`src/rtl/sum_result_buffer.sv`:
```
// Captures changed values of the adder result bus into a timestamped FIFO drained by a
// valid/ready reader; also keeps a running total and a drop counter.
module sum_result_buffer #(
    parameter int unsigned WIDTH = 16,
    parameter int unsigned DEPTH = 8,
    parameter int unsigned TS_W  = 16
) (
    input  logic                       clk,
    input  logic                       rst_n,
    input  logic                       clear,
    input  logic [WIDTH-1:0]           sum_in,
    input  logic                       sample_en,
    output logic                       out_valid,
    input  logic                       out_ready,
    output logic [WIDTH-1:0]           out_data,
    output logic [TS_W-1:0]            out_ts,
    output logic [$clog2(DEPTH):0]     level,
    output logic [WIDTH+7:0]           acc_total,
    output logic [7:0]                 drop_cnt,
    output logic                       overflow
);

    localparam int unsigned AW   = $clog2(DEPTH);
    localparam int unsigned LW   = AW + 1;
    localparam int unsigned ACCW = WIDTH + 8;

    typedef enum logic [1:0] {StEmpty, StPart, StFull} state_e;

    state_e            state_q, state_d;
    logic [LW-1:0]     level_q, level_d;
    logic [AW-1:0]     wr_ptr_q, rd_ptr_q;
    logic [TS_W-1:0]   ts_q;
    logic [WIDTH-1:0]  last_q;
    logic              armed_q;
    logic [ACCW-1:0]   acc_q;
    logic [7:0]        drop_q;
    logic              ovf_q;

    logic [WIDTH-1:0]  mem_data [DEPTH];
    logic [TS_W-1:0]   mem_ts   [DEPTH];

    logic cap, push, pop, full, push_ok, drop;

    assign cap     = sample_en & (armed_q | (sum_in != last_q));
    assign push    = cap & ~clear;
    assign pop     = (state_q != StEmpty) & out_ready & ~clear;
    assign full    = (state_q == StFull);
    // A pop in the same cycle frees the slot, so a push into a full FIFO still lands.
    assign push_ok = push & (~full | pop);
    assign drop    = push & full & ~pop;

    always_comb begin
        state_d = state_q;
        level_d = level_q;
        if (clear) begin
            state_d = StEmpty;
            level_d = '0;
        end else begin
            level_d = level_q + LW'(push_ok) - LW'(pop);
            unique case (state_q)
                StEmpty: if (push_ok) state_d = StPart;
                StPart: begin
                    if (level_d == LW'(DEPTH)) state_d = StFull;
                    else if (level_d == '0)    state_d = StEmpty;
                end
                StFull:  if (pop && !push_ok) state_d = StPart;
                default: state_d = StEmpty;
            endcase
        end
    end

    always_ff @(posedge clk or negedge rst_n) begin
        if (!rst_n) begin
            state_q  <= StEmpty;
            level_q  <= '0;
            wr_ptr_q <= '0;
            rd_ptr_q <= '0;
        end else begin
            state_q <= state_d;
            level_q <= level_d;
            if (clear) begin
                wr_ptr_q <= '0;
                rd_ptr_q <= '0;
            end else begin
                if (push_ok) wr_ptr_q <= wr_ptr_q + AW'(1);
                if (pop)     rd_ptr_q <= rd_ptr_q + AW'(1);
            end
        end
    end

    always_ff @(posedge clk) begin
        if (push_ok) begin
            mem_data[wr_ptr_q] <= sum_in;
            mem_ts[wr_ptr_q]   <= ts_q;
        end
    end

    always_ff @(posedge clk or negedge rst_n) begin
        if (!rst_n) begin
            ts_q    <= '0;
            last_q  <= '0;
            armed_q <= 1'b1;
            acc_q   <= '0;
            drop_q  <= '0;
            ovf_q   <= 1'b0;
        end else begin
            ts_q <= ts_q + TS_W'(1);
            if (sample_en) last_q <= sum_in;
            if (clear)          armed_q <= 1'b1;
            else if (sample_en) armed_q <= 1'b0;
            if (clear) begin
                acc_q  <= '0;
                drop_q <= '0;
                ovf_q  <= 1'b0;
            end else begin
                // Dropped captures still count towards the total.
                if (cap) acc_q <= acc_q + ACCW'(sum_in);
                if (drop) begin
                    ovf_q <= 1'b1;
                    if (drop_q != 8'hff) drop_q <= drop_q + 8'd1;
                end
            end
        end
    end

    assign out_valid = (state_q != StEmpty);
    assign out_data  = out_valid ? mem_data[rd_ptr_q] : '0;
    assign out_ts    = out_valid ? mem_ts[rd_ptr_q] : '0;
    assign level     = level_q;
    assign acc_total = acc_q;
    assign drop_cnt  = drop_q;
    assign overflow  = ovf_q;

endmodule

```
`config.mk`:
```
export PLATFORM = ihp-sg13g2
export DESIGN_NAME = sum_result_buffer
export DESIGN_NICKNAME = d
export VERILOG_FILES = /design/src/rtl/sum_result_buffer.sv
export SDC_FILE = /design/constraint.sdc
export NUM_CORES = 1
export LEC_CHECK = 0
export BUFFER_PORTS_ARGS = -buffer_cell sg13g2_buf_2
export CAP_MARGIN = 5
export CORE_MARGIN = 20
export CORE_UTILIZATION = 29
export CTS_CLUSTER_SIZE = 5
export DETAILED_ROUTE_END_ITERATION = 6
export GPL_ROUTABILITY_DRIVEN = 1
export GPL_TIMING_DRIVEN = 0
export PLACE_DENSITY = 0.53
export SLEW_MARGIN = 20
export SYNTH_ARGS = -nofsm -noshare
export SYNTH_HDL_FRONTEND = slang
export SYNTH_SLANG_ARGS = --single-unit
export TNS_END_PERCENT = 10
```
`constraint.sdc`:
```
create_clock -name clk -period 3.5 [get_ports clk]
set_input_delay 0.175 -clock clk [delete_from_list [all_inputs] [get_ports clk]]
set_output_delay 0.175 -clock clk [all_outputs]
set_load 0.1 [all_outputs]
```
Yosys cells after proc, flatten, opt, wreduce, memory -nomap -nowiden
Memory sizes are Yosys's and may differ from the RTL's.
Cells that the tools add are included.
Storage, ports and cells
  bits in writable memories: 256
  register bits after elaboration: 78
  memories kept: 2
Memories
  mem_data: depth 8, width 16, rd ports 1, clocked after Yosys merged registers in 0, wr ports 1, RTL line 39  | logic [WIDTH-1:0] mem_data [DEPTH];
  mem_ts: depth 8, width 16, rd ports 1, clocked after Yosys merged registers in 0, wr ports 1, RTL line 40  | logic [TS_W-1:0] mem_ts [DEPTH];
Cells by class
  add/subtract/negate cells: 7
  equality and inequality tests: 8
  multiplexer cells: 24
  bitwise gates (word level): 12
  reduce and logical (&&, ||, !) cells: 13
Operator list (count)
  $mux W24: 2
  $mux W16: 2
  $add A24 B16 Y24: 1
  $mux W8: 3
  $add A16 B1 Y16 const B: 1
  $ne A16 B16 Y1: 1
  $reduce_bool A2 Y1: 7
  $mux W3: 4
  $mux W2: 5
  $add A8 B1 Y8 const B: 1
  $ne A8 B8 Y1 const B: 1
  $and A1 B1 Y1: 7
  $add A3 B1 Y3 const B: 2
  $mux W1: 6
  $pmux W2 S3: 1
  $add A4 B1 Y4: 1
  $eq A4 B4 Y1 const B: 1
  $logic_not A4 Y1: 1
  $mux W4: 1
  $ne A4 B4 Y1 const B: 1
  $sub A4 B1 Y4: 1
  $ne A3 B2 Y1 const B: 1
  $ne A3 B3 Y1 const B: 1
  $not A1 Y1: 3
  other kinds (8): 9

Logic depth before layout (Yosys ltp)
Gate-level depths: netlist of run 1.
  depth in word-level cells: 12
  depth in mapped cells: 14
  mapped depth without buffers: 10

Worst setup path before layout of run 1
Ideal clock, no wire load.
  kind: register -> register
  start: register acc_q[0], in the netlist acc_total[0]
  end: register acc_q[23], in the netlist acc_total[23]
  cell stages (with the launch flop): 11
  arrival time: 2.166 ns
  clock period less this slack: 2.288 ns
  slack: 1.212 ns
  cell sequence: dfrbpq_1 -> nand3_1 -> a221oi_1 -> a221oi_1 -> a21oi_2 -> a21oi_2 -> o21ai_1 -> a221oi_1 -> nor3_2 -> and4_1 -> mux2_1
Between the ends
  longest elaborated chain between the ends: 3
Ends and longest elaborated chain
  start: declaration: RTL line 35  | logic [ACCW-1:0] acc_q;
  start signal: assignment: RTL line 117  | if (cap) acc_q <= acc_q + ACCW'(sum_in);
  $add A24 B16 Y24: RTL line 117
  $mux W24: RTL line 117
  $mux W24: RTL line 111  | if (clear) begin
No other way between the ends. The select of a mux whose other input is x is not followed.
A chain may end at the register's enable or synchronous reset.

Worst setup path after layout of run 1
  start: register rd_ptr_q[2]
  end: output port out_data[12]
Between the ends
  longest elaborated chain between the ends: 2
Ends and longest elaborated chain
  start: declaration: RTL line 31  | logic [AW-1:0] wr_ptr_q, rd_ptr_q;
  start signal: assignment: RTL line 86  | if (pop) rd_ptr_q <= rd_ptr_q + AW'(1);
  $mem_v2 Z8 W16
  $mux W16: RTL line 127  | assign out_data = out_valid ? mem_data[rd_ptr_q] : '0;
  end: declaration: RTL line 15  | output logic [WIDTH-1:0] out_data,
No other way between the ends.

==> results of run 1 <==
[cells in the mapped netlist, types with 2 or more instances]
cell	count	area (sq um)
xnor2_1	49	711
nand2b_1	34	308
o21ai_1	102	925
and3_1	2	25.4
inv_1	27	147
and2_1	8	72.6
nand4_1	11	120
a221oi_1	5	72.6
nand3_1	24	218
nor3_1	15	136
a22oi_1	6	65.1
nor2b_1	14	127
xor2_1	34	494
dfrbpq_1	334	16400
a21oi_2	3	43.5
nand2_1	168	1220
nor2_1	74	537
or2_1	2	18.1
nand3b_1	3	38.1
buf_1	117	849
mux2_1	195	3540
mux4_1	64	2440
buf_2	13	118
a21oi_1	57	517
nor4_1	6	65.3
and4_1	2	29.0
[per-stage QoR]
step	area (sq um)	total power [mW]	hold slack, ns
2_1_floorplan	31100	6.66	0.260
3_3_place_gp	31800	6.92	0.272
3_5_place_dp	32600	6.97	0.275
4_1_cts	37000	12.5	0.0549
5_1_grt	37000	12.8	0.0658
6_report	37000	12.5	0.110
[worst min-delay path by stage]
stage	slack [ns]	endpoint
floorplan	0.26	ts_q[11]
global placement	0.27	mem_data[7][11]
detailed placement	0.28	ts_q[11]
CTS	0.05	last_q[1]
global route	0.07	last_q[12]
finish	0.11	last_q[1]
[per-layer routing]
layer / wire (um) / global-route usage
Metal5: 0 / 0
Metal4: 1030 / 0.000895
Metal3: 34700 / 0.131
Metal2: 31600 / 0.148
[worst reg2reg max path, stage by stage, from the launching register on]
cell and delay (ns):
dfrbpq_1 0.19, xnor2_1 0.10, nand4_1 0.17, nor4_1 0.18, a21oi_1 0.11, buf_1 0.12, buf_1 0.17, nand2b_1 0.07
buf_2 0.14, nor2_1 0.14, nand2_1 0.06, buf_1 0.21, buf_1 0.21, buf_1 0.36, mux2_1 0.25
[registers in the layout, summed over array words and instances (netlist names), 4 cells and up]
| name | cells |
|---|---|
| mem_data | 128 |
| mem_ts | 128 |
| acc_total | 24 |
| last_q | 16 |
| ts_q | 16 |
| drop_cnt | 8 |
| level | 4 |
[power groups by stage]
stage                     clock, mW  combinational [mW]  sequential (mW)
after CTS                      5.57                1.13             5.82
after global routing           5.74                1.22             5.85
after detailed placement          0                1.12             5.85
after floorplan                   0               0.738             5.92
after global placement            0                1.08             5.84
final                          5.53                1.12             5.82
[cell type report]
| type | count | area, sq um |
|---|---|---|
| fillers | 6082 | 62500 |
| flip-flops and latches | 334 | 16400 |
| multi-input cells | 883 | 11800 |
| clock buffers | 97 | 4400 |
| tie cells | 256 | 1860 |
| repair buffers | 185 | 1480 |
| plain buffers | 131 | 991 |
| inverters | 27 | 147 |
| clock inverters | 1 | 5.44 |
[kinds of logic after synthesis]
kind of cell           after synthesis  share of synthesized area
multiplexers                       259                      0.204
AND/OR/NAND/NOR                    367                      0.101
XOR/XNOR                            83                     0.0411
AO/OA/AOI/OAI                      174                     0.0559
flip-flops                         334                      0.559
buffers and inverters              158                     0.0388
other                                1                   0.000248
==> reports/results.md, run 1 <==
| Metric | Value |
| --- | --- |
| Status | finished, violations left |
| Violated checks | fanout limit |
| Die footprint | 128000 sq um |
| # setup viols final | 0 |
| Number of optimization iterations in the first detailed-route pass | 4 |
| Routed WL per cell | 35.2 um |
| Combined global-route utilization of all metal layers | 0.0698 |
| IO Count | 91 |
| Logic depth of the worst setup path including buffers | 9 |
| Mean number of vias per cell | 5.94 |
| Most frequent standard cell in the layout excluding fill and tap cells | dfrbpq_1 |
| Proportion of power drawn by flip-flops and latches | 0.466 |
| Maximum clock frequency | 365 MHz |
| Worst setup path class | reg2out |
| HPWL after detailed placement | 52200 um |
| Cell total after placement | 1816 |
| Slew margin rel. | 0.772 |
| Final hold violations | 0 |
| Number of H-tree levels | 4 |
| Transition time at the pin with the least slew margin | 0.571 ns |
| Number of maximum-capacitance violations | 0 |
| Cell-by-cell trace of the critical path | buf_1 > buf_1 > buf_1 > buf_1 > buf_1 > mux4_1 > nand2_1 > a21oi_1 > buf_2 |
| Routability cong. | 0.512 |
| Die outline height | 358 um |
| Number of warnings reported in the yosys synthesis log | 1 |
| Width of the chip | 358 um |
| Data required time of the worst path | 3.32 ns |
| End-of-flow core utilization | 0.372 |
| Leakage Power | 4160 nW |
| Cell area after technology mapping | 29300 sq um |
| Hold-critical path depth | 2 |
| Slack of the worst reg-to-reg path | 0.91 ns |
| Number of max-fanout violations in the final report | 1 |
| DRC errors left | 0 |
| Syn Area/Cell | 21.3 sq um |
| Syn Inst Count | 1376 |
| Endpoint kind of the worst setup timing path | output pin |
| Post-detailed-routing wire length | 67400 um |
| Slowest cell delay on critical path | 0.50 ns |
| Number of nets at the end of the flow | 1923 |
| Initial cell density of the core | 0.294 |
| Taps Inserted | 0 |
| Number of post-CTS setup repair buffers | 0 |
| Clk buf depth | 3 |
| Vias in the first global route | 12600 |
| Count of vias placed by the detailed router | 11400 |
| Signal arrival time at the worst endpoint | 2.56 ns |
| CTS tree | built |
| Most frequent cells in the layout | dfrbpq_1 (334), tiehi (256), buf_1 (228) |
| Insertion delay of the later-clocked pin in the worst-skew pair | 0.33 ns |
| R2R cell count | 14 |
| 1st-iter DRT viols | 444 |
| Post-route minimum period | 2.74 ns |
| TritonCTS Buffers | 84 |
| Post-Route Skew | 0.0101 ns |
| Row Count | 83 |
| Leftover overflow at the end of global routing | 0 |
| Initial antenna violation count | 0 |
| Critical hold path startpoint | sum_in[1] |
| Proportion of layout cells with a drive suffix above 1 | 0.0998 |
| Startpoint types | flip-flop |
| Most repeated library cell on the critical path | buf_1 |
| WP buf/inv | 6 |
| Largest net degree at the start of global routing | 17 |
| Crit-path max FO | 8 |
| Cell area power density | 337 nW/um^2 |
| Comb power frac | 0.090 |
| Critical Path Sink | out_data[12] |
| Post-route fraction of the period consumed by the critical path | 0.782 |
| Clock-pin slew of the registers on the worst-case setup and hold paths | 0.02 ns |
| Post-synthesis sequential element count | 334 |
| Cell internal power dissipation | 10.1 mW |
| Core Region | 99500 sq um |
| R2R Path Start | last_q[9] |
| Worst setup path startpoint | rd_ptr_q[2] |
| Critical path's top delay family | buffers and inverters |
| Worst reg2reg endpoint | mem_data[1][7] |
| Final-layout setup total negative slack | 0 ns |
| Count of different cell masters after synthesis | 33 |
| Hold Buf Count CTS | 0 |
| Placement Setup Slack | 0.729 ns |
| Clock root cell | buf_16 |
| Antenna-violating nets left | 0 |
| Area delta synth->final | 26.4% |
| Type of the most critical hold path | in2reg |
| Total inserted antenna cells | 0 |
| Count of cells resized by post-cts repair | 0 |
| Clock share of power | 0.444 |
| Switch share | 0.187 |
| Global-route wire length before repair | 99300 um |
| Standard cell with the maximum stage delay on the critical path | buf_1 |
| Sequential area share after synthesis | 0.559 |
| Number of buffer cells added on primary ports | 74 |
| Post-Layout Cell Count | 1914 |
| Post-route worst setup slack | 0.763 ns |
| Highest ir drop seen on vdd | 4.68 mV |
| RSZ-0062 raised after global routing | false |
| Most common flop cell mapped by yosys | dfrbpq_1 |
| Max-slew violation count | 0 |
| Switching Power | 2.34 mW |
| Clock sink total | 334 |
(Power assumes the default switching activity.)
==> run 2, diff against run 1 <==
==> constraint.sdc (replaced) <==
create_clock -name clk -period 2.76 [get_ports clk]
set_input_delay 0.138 -clock clk [delete_from_list [all_inputs] [get_ports clk]]
set_output_delay 0.138 -clock clk [all_outputs]
set_load 0.1 [all_outputs]
==> run 2 against run 1 <==
Setup slack got worse by 0.51 ns. First-iteration DRC count increased by 5.6%. Largest power group unchanged. Non-clock buffer count unchanged. Highest routed layer unchanged. The flow still finishes with violations (fanout limit). Utilization about the same. Final cell count unchanged. Global-route usage about the same. Die area unchanged. Wire length about the same. Critical path type is now reg2reg. Sequential share of layout area about the same.
==> reports/results.md, run 2 (synthesis results as in run 1) <==
| Metric | Value | Delta |
| --- | --- | --- |
| Status | finished, violations left |  |
| Violated checks | fanout limit |  |
| Cell-by-cell trace of the critical path | xnor2_1 > nand4_1 > nor4_1 > a21oi_1 > buf_1 > buf_1 > nand2b_1 > buf_2 > nor2_1 > nand3_1 > buf_1 > buf_2 > buf_1 > mux2_1 |  |
| Proportion of layout cells with a drive suffix above 1 | 0.103 | +0.00366 |
| Core Region | 99500 sq um | unchanged |
| Clk buf depth | 3 | unchanged |
| Post-route fraction of the period consumed by the critical path | 0.909 |  |
| Leftover overflow at the end of global routing | 0 | unchanged |
| Routed WL per cell | 35.2 um | about the same |
| Switching Power | 2.97 mW | +27% |
| Number of H-tree levels | 4 | unchanged |
| Mean number of vias per cell | 5.94 | about the same |
| 1st-iter DRT viols | 469 | +5.6% |
| Endpoint kind of the worst setup timing path | flip-flop |  |
| Number of nets at the end of the flow | 1923 | unchanged |
| Clock root cell | buf_16 |  |
| Initial antenna violation count | 0 | unchanged |
| Clock share of power | 0.444 | about the same |
| Standard cell with the maximum stage delay on the critical path | buf_1 |  |
| Comb power frac | 0.090 | about the same |
| Worst setup path startpoint | last_q[9] |  |
| Count of vias placed by the detailed router | 11400 | -0.026% |
| Final hold violations | 0 | unchanged |
| Antenna-violating nets left | 0 | unchanged |
| Maximum clock frequency | 399 MHz |  |
| Cell area power density | 427 nW/um^2 | +27% |
| RSZ-0062 raised after global routing | false |  |
| Vias in the first global route | 12600 | -0.024% |
| Routability cong. | 0.512 | unchanged |
| Number of buffer cells added on primary ports | 74 | unchanged |
| Insertion delay of the later-clocked pin in the worst-skew pair | 0.33 ns | about the same |
| Slack of the worst reg-to-reg path | 0.25 ns | -0.66 ns |
| DRC errors left | 0 | unchanged |
| Proportion of power drawn by flip-flops and latches | 0.466 | about the same |
| Post-route minimum period | 2.51 ns |  |
| Max-slew violation count | 0 | unchanged |
| Number of maximum-capacitance violations | 0 | unchanged |
| Final-layout setup total negative slack | 0 ns | unchanged |
| Post-Route Skew | 0.0126 ns | +0.00245 ns |
| IO Count | 91 | unchanged |
| Most frequent standard cell in the layout excluding fill and tap cells | dfrbpq_1 |  |
| Most frequent cells in the layout | dfrbpq_1 (334), tiehi (256), buf_1 (221) |  |
| Area delta synth->final | 26.4% | about the same |
| Die outline height | 358 um | unchanged |
| Width of the chip | 358 um | unchanged |
| Number of optimization iterations in the first detailed-route pass | 4 | unchanged |
| Leakage Power | 4160 nW | about the same |
| Die footprint | 128000 sq um | unchanged |
| Clock-pin slew of the registers on the worst-case setup and hold paths | 0.02 ns | about the same |
| Global-route wire length before repair | 99300 um | about the same |
| Signal arrival time at the worst endpoint | 2.70 ns | +0.14 ns |
| Worst setup path class | reg2reg |  |
| Initial cell density of the core | 0.294 | unchanged |
| Cell internal power dissipation | 12.8 mW | +27% |
| Transition time at the pin with the least slew margin | 0.502 ns | -0.0691 ns |
| Crit-path max FO | 8 | unchanged |
| Largest net degree at the start of global routing | 17 | unchanged |
| Number of max-fanout violations in the final report | 1 | unchanged |
| Highest ir drop seen on vdd | 5.91 mV | +26% |
| Type of the most critical hold path | in2reg |  |
| Switch share | 0.187 | about the same |
| Data required time of the worst path | 2.95 ns | -0.37 ns |
| Row Count | 83 | unchanged |
| Post-detailed-routing wire length | 67300 um | about the same |
| Critical hold path startpoint | sum_in[1] |  |
| TritonCTS Buffers | 84 | unchanged |
| HPWL after detailed placement | 52200 um | unchanged |
| Hold Buf Count CTS | 0 | unchanged |
| Startpoint types | flip-flop |  |
| Total inserted antenna cells | 0 | unchanged |
| Slowest cell delay on critical path | 0.30 ns | -0.20 ns |
| R2R Path Start | last_q[9] |  |
| Number of post-CTS setup repair buffers | 0 | unchanged |
| # setup viols final | 0 | unchanged |
| Combined global-route utilization of all metal layers | 0.0698 | about the same |
| Slew margin rel. | 0.800 | +0.0276 |
| Most repeated library cell on the critical path | buf_1 |  |
| Total power draw | 15.8 mW | +27% |
| CTS tree | built |  |
| Taps Inserted | 0 | unchanged |
| Clock sink total | 334 | unchanged |
==> run 2: cell count changes in the layout (fill, tap and decap cells not counted) <==
cell	delta
buf_1	-7
buf_2	+7
==> run 2: critical path, delay by kind of cell, from the launching register on <==
family | cells | cell delay (ns)
compound gates | 1 | 0.11
xor+xnor | 1 | 0.10
buf+inv | 6 | 1.15
flops | 1 | 0.19
mux | 1 | 0.23
simple gates | 5 | 0.61
==> run 2: cell type report <==
type | instances | area (sq um)
Multi-Input combinational cell | 883 | 11800
Buffer | 131 | 991
Clock buffer | 97 | 4400
Timing Repair Buffer | 185 | 1490
Inverter | 27 | 147
Tie cell | 256 | 1860
Clock inverter | 1 | 5.44
Sequential cell | 334 | 16400
Fill cell | 6084 | 62500
==> run 2: path summary, 6_finish.rpt <==
check	end	cells past startpoint
min in group asynchronous	wr_ptr_q[0]	2
max in group asynchronous	acc_total[9]	4
min	last_q[1]	2
max	mem_data[7][14]	14
max reg2reg	mem_data[7][14]	14
min reg2reg	ts_q[8]	1
==> run 2: per-layer routing <==
metal   vias to the layer above  global-route usage  wire [um]
Metal5                        -                   0          0
Metal4                        0            0.000895        813
Metal3                      111               0.131      34700
Metal2                     5335               0.148      31800
Metal1                     5919                   -          -
==> run 2: power groups by stage <==
stage | clock, mW | sequential (mW) | combinational, mW
floorplan | 0 | 7.51 | 0.936
global placement | 0 | 7.41 | 1.37
detailed placement | 0 | 7.42 | 1.42
CTS | 7.06 | 7.38 | 1.43
global route | 7.27 | 7.41 | 1.55
finish | 7.02 | 7.38 | 1.43
==> run 2: stage by stage <==
step                       util  hold slack (ns)  setup slack, ns  instances  area (sq um)
after floorplan               -            0.235            0.472       1631         31100
after global placement    0.320            0.272            0.249       1705         31800
after detailed placement  0.328            0.275           0.0258       1816         32600
after CTS                 0.372           0.0179          0.00952       1914         37000
after global routing      0.372           0.0288          0.00357       1914         37000
final                     0.372           0.0739            0.252       1914         37000
==> run 2: repair_timing <==
item	in CTS	in global routing
gates resized for setup	2	5
endpoints found under the setup margin	7	18
endpoints found under the hold margin	0	0
pin swaps	0	0
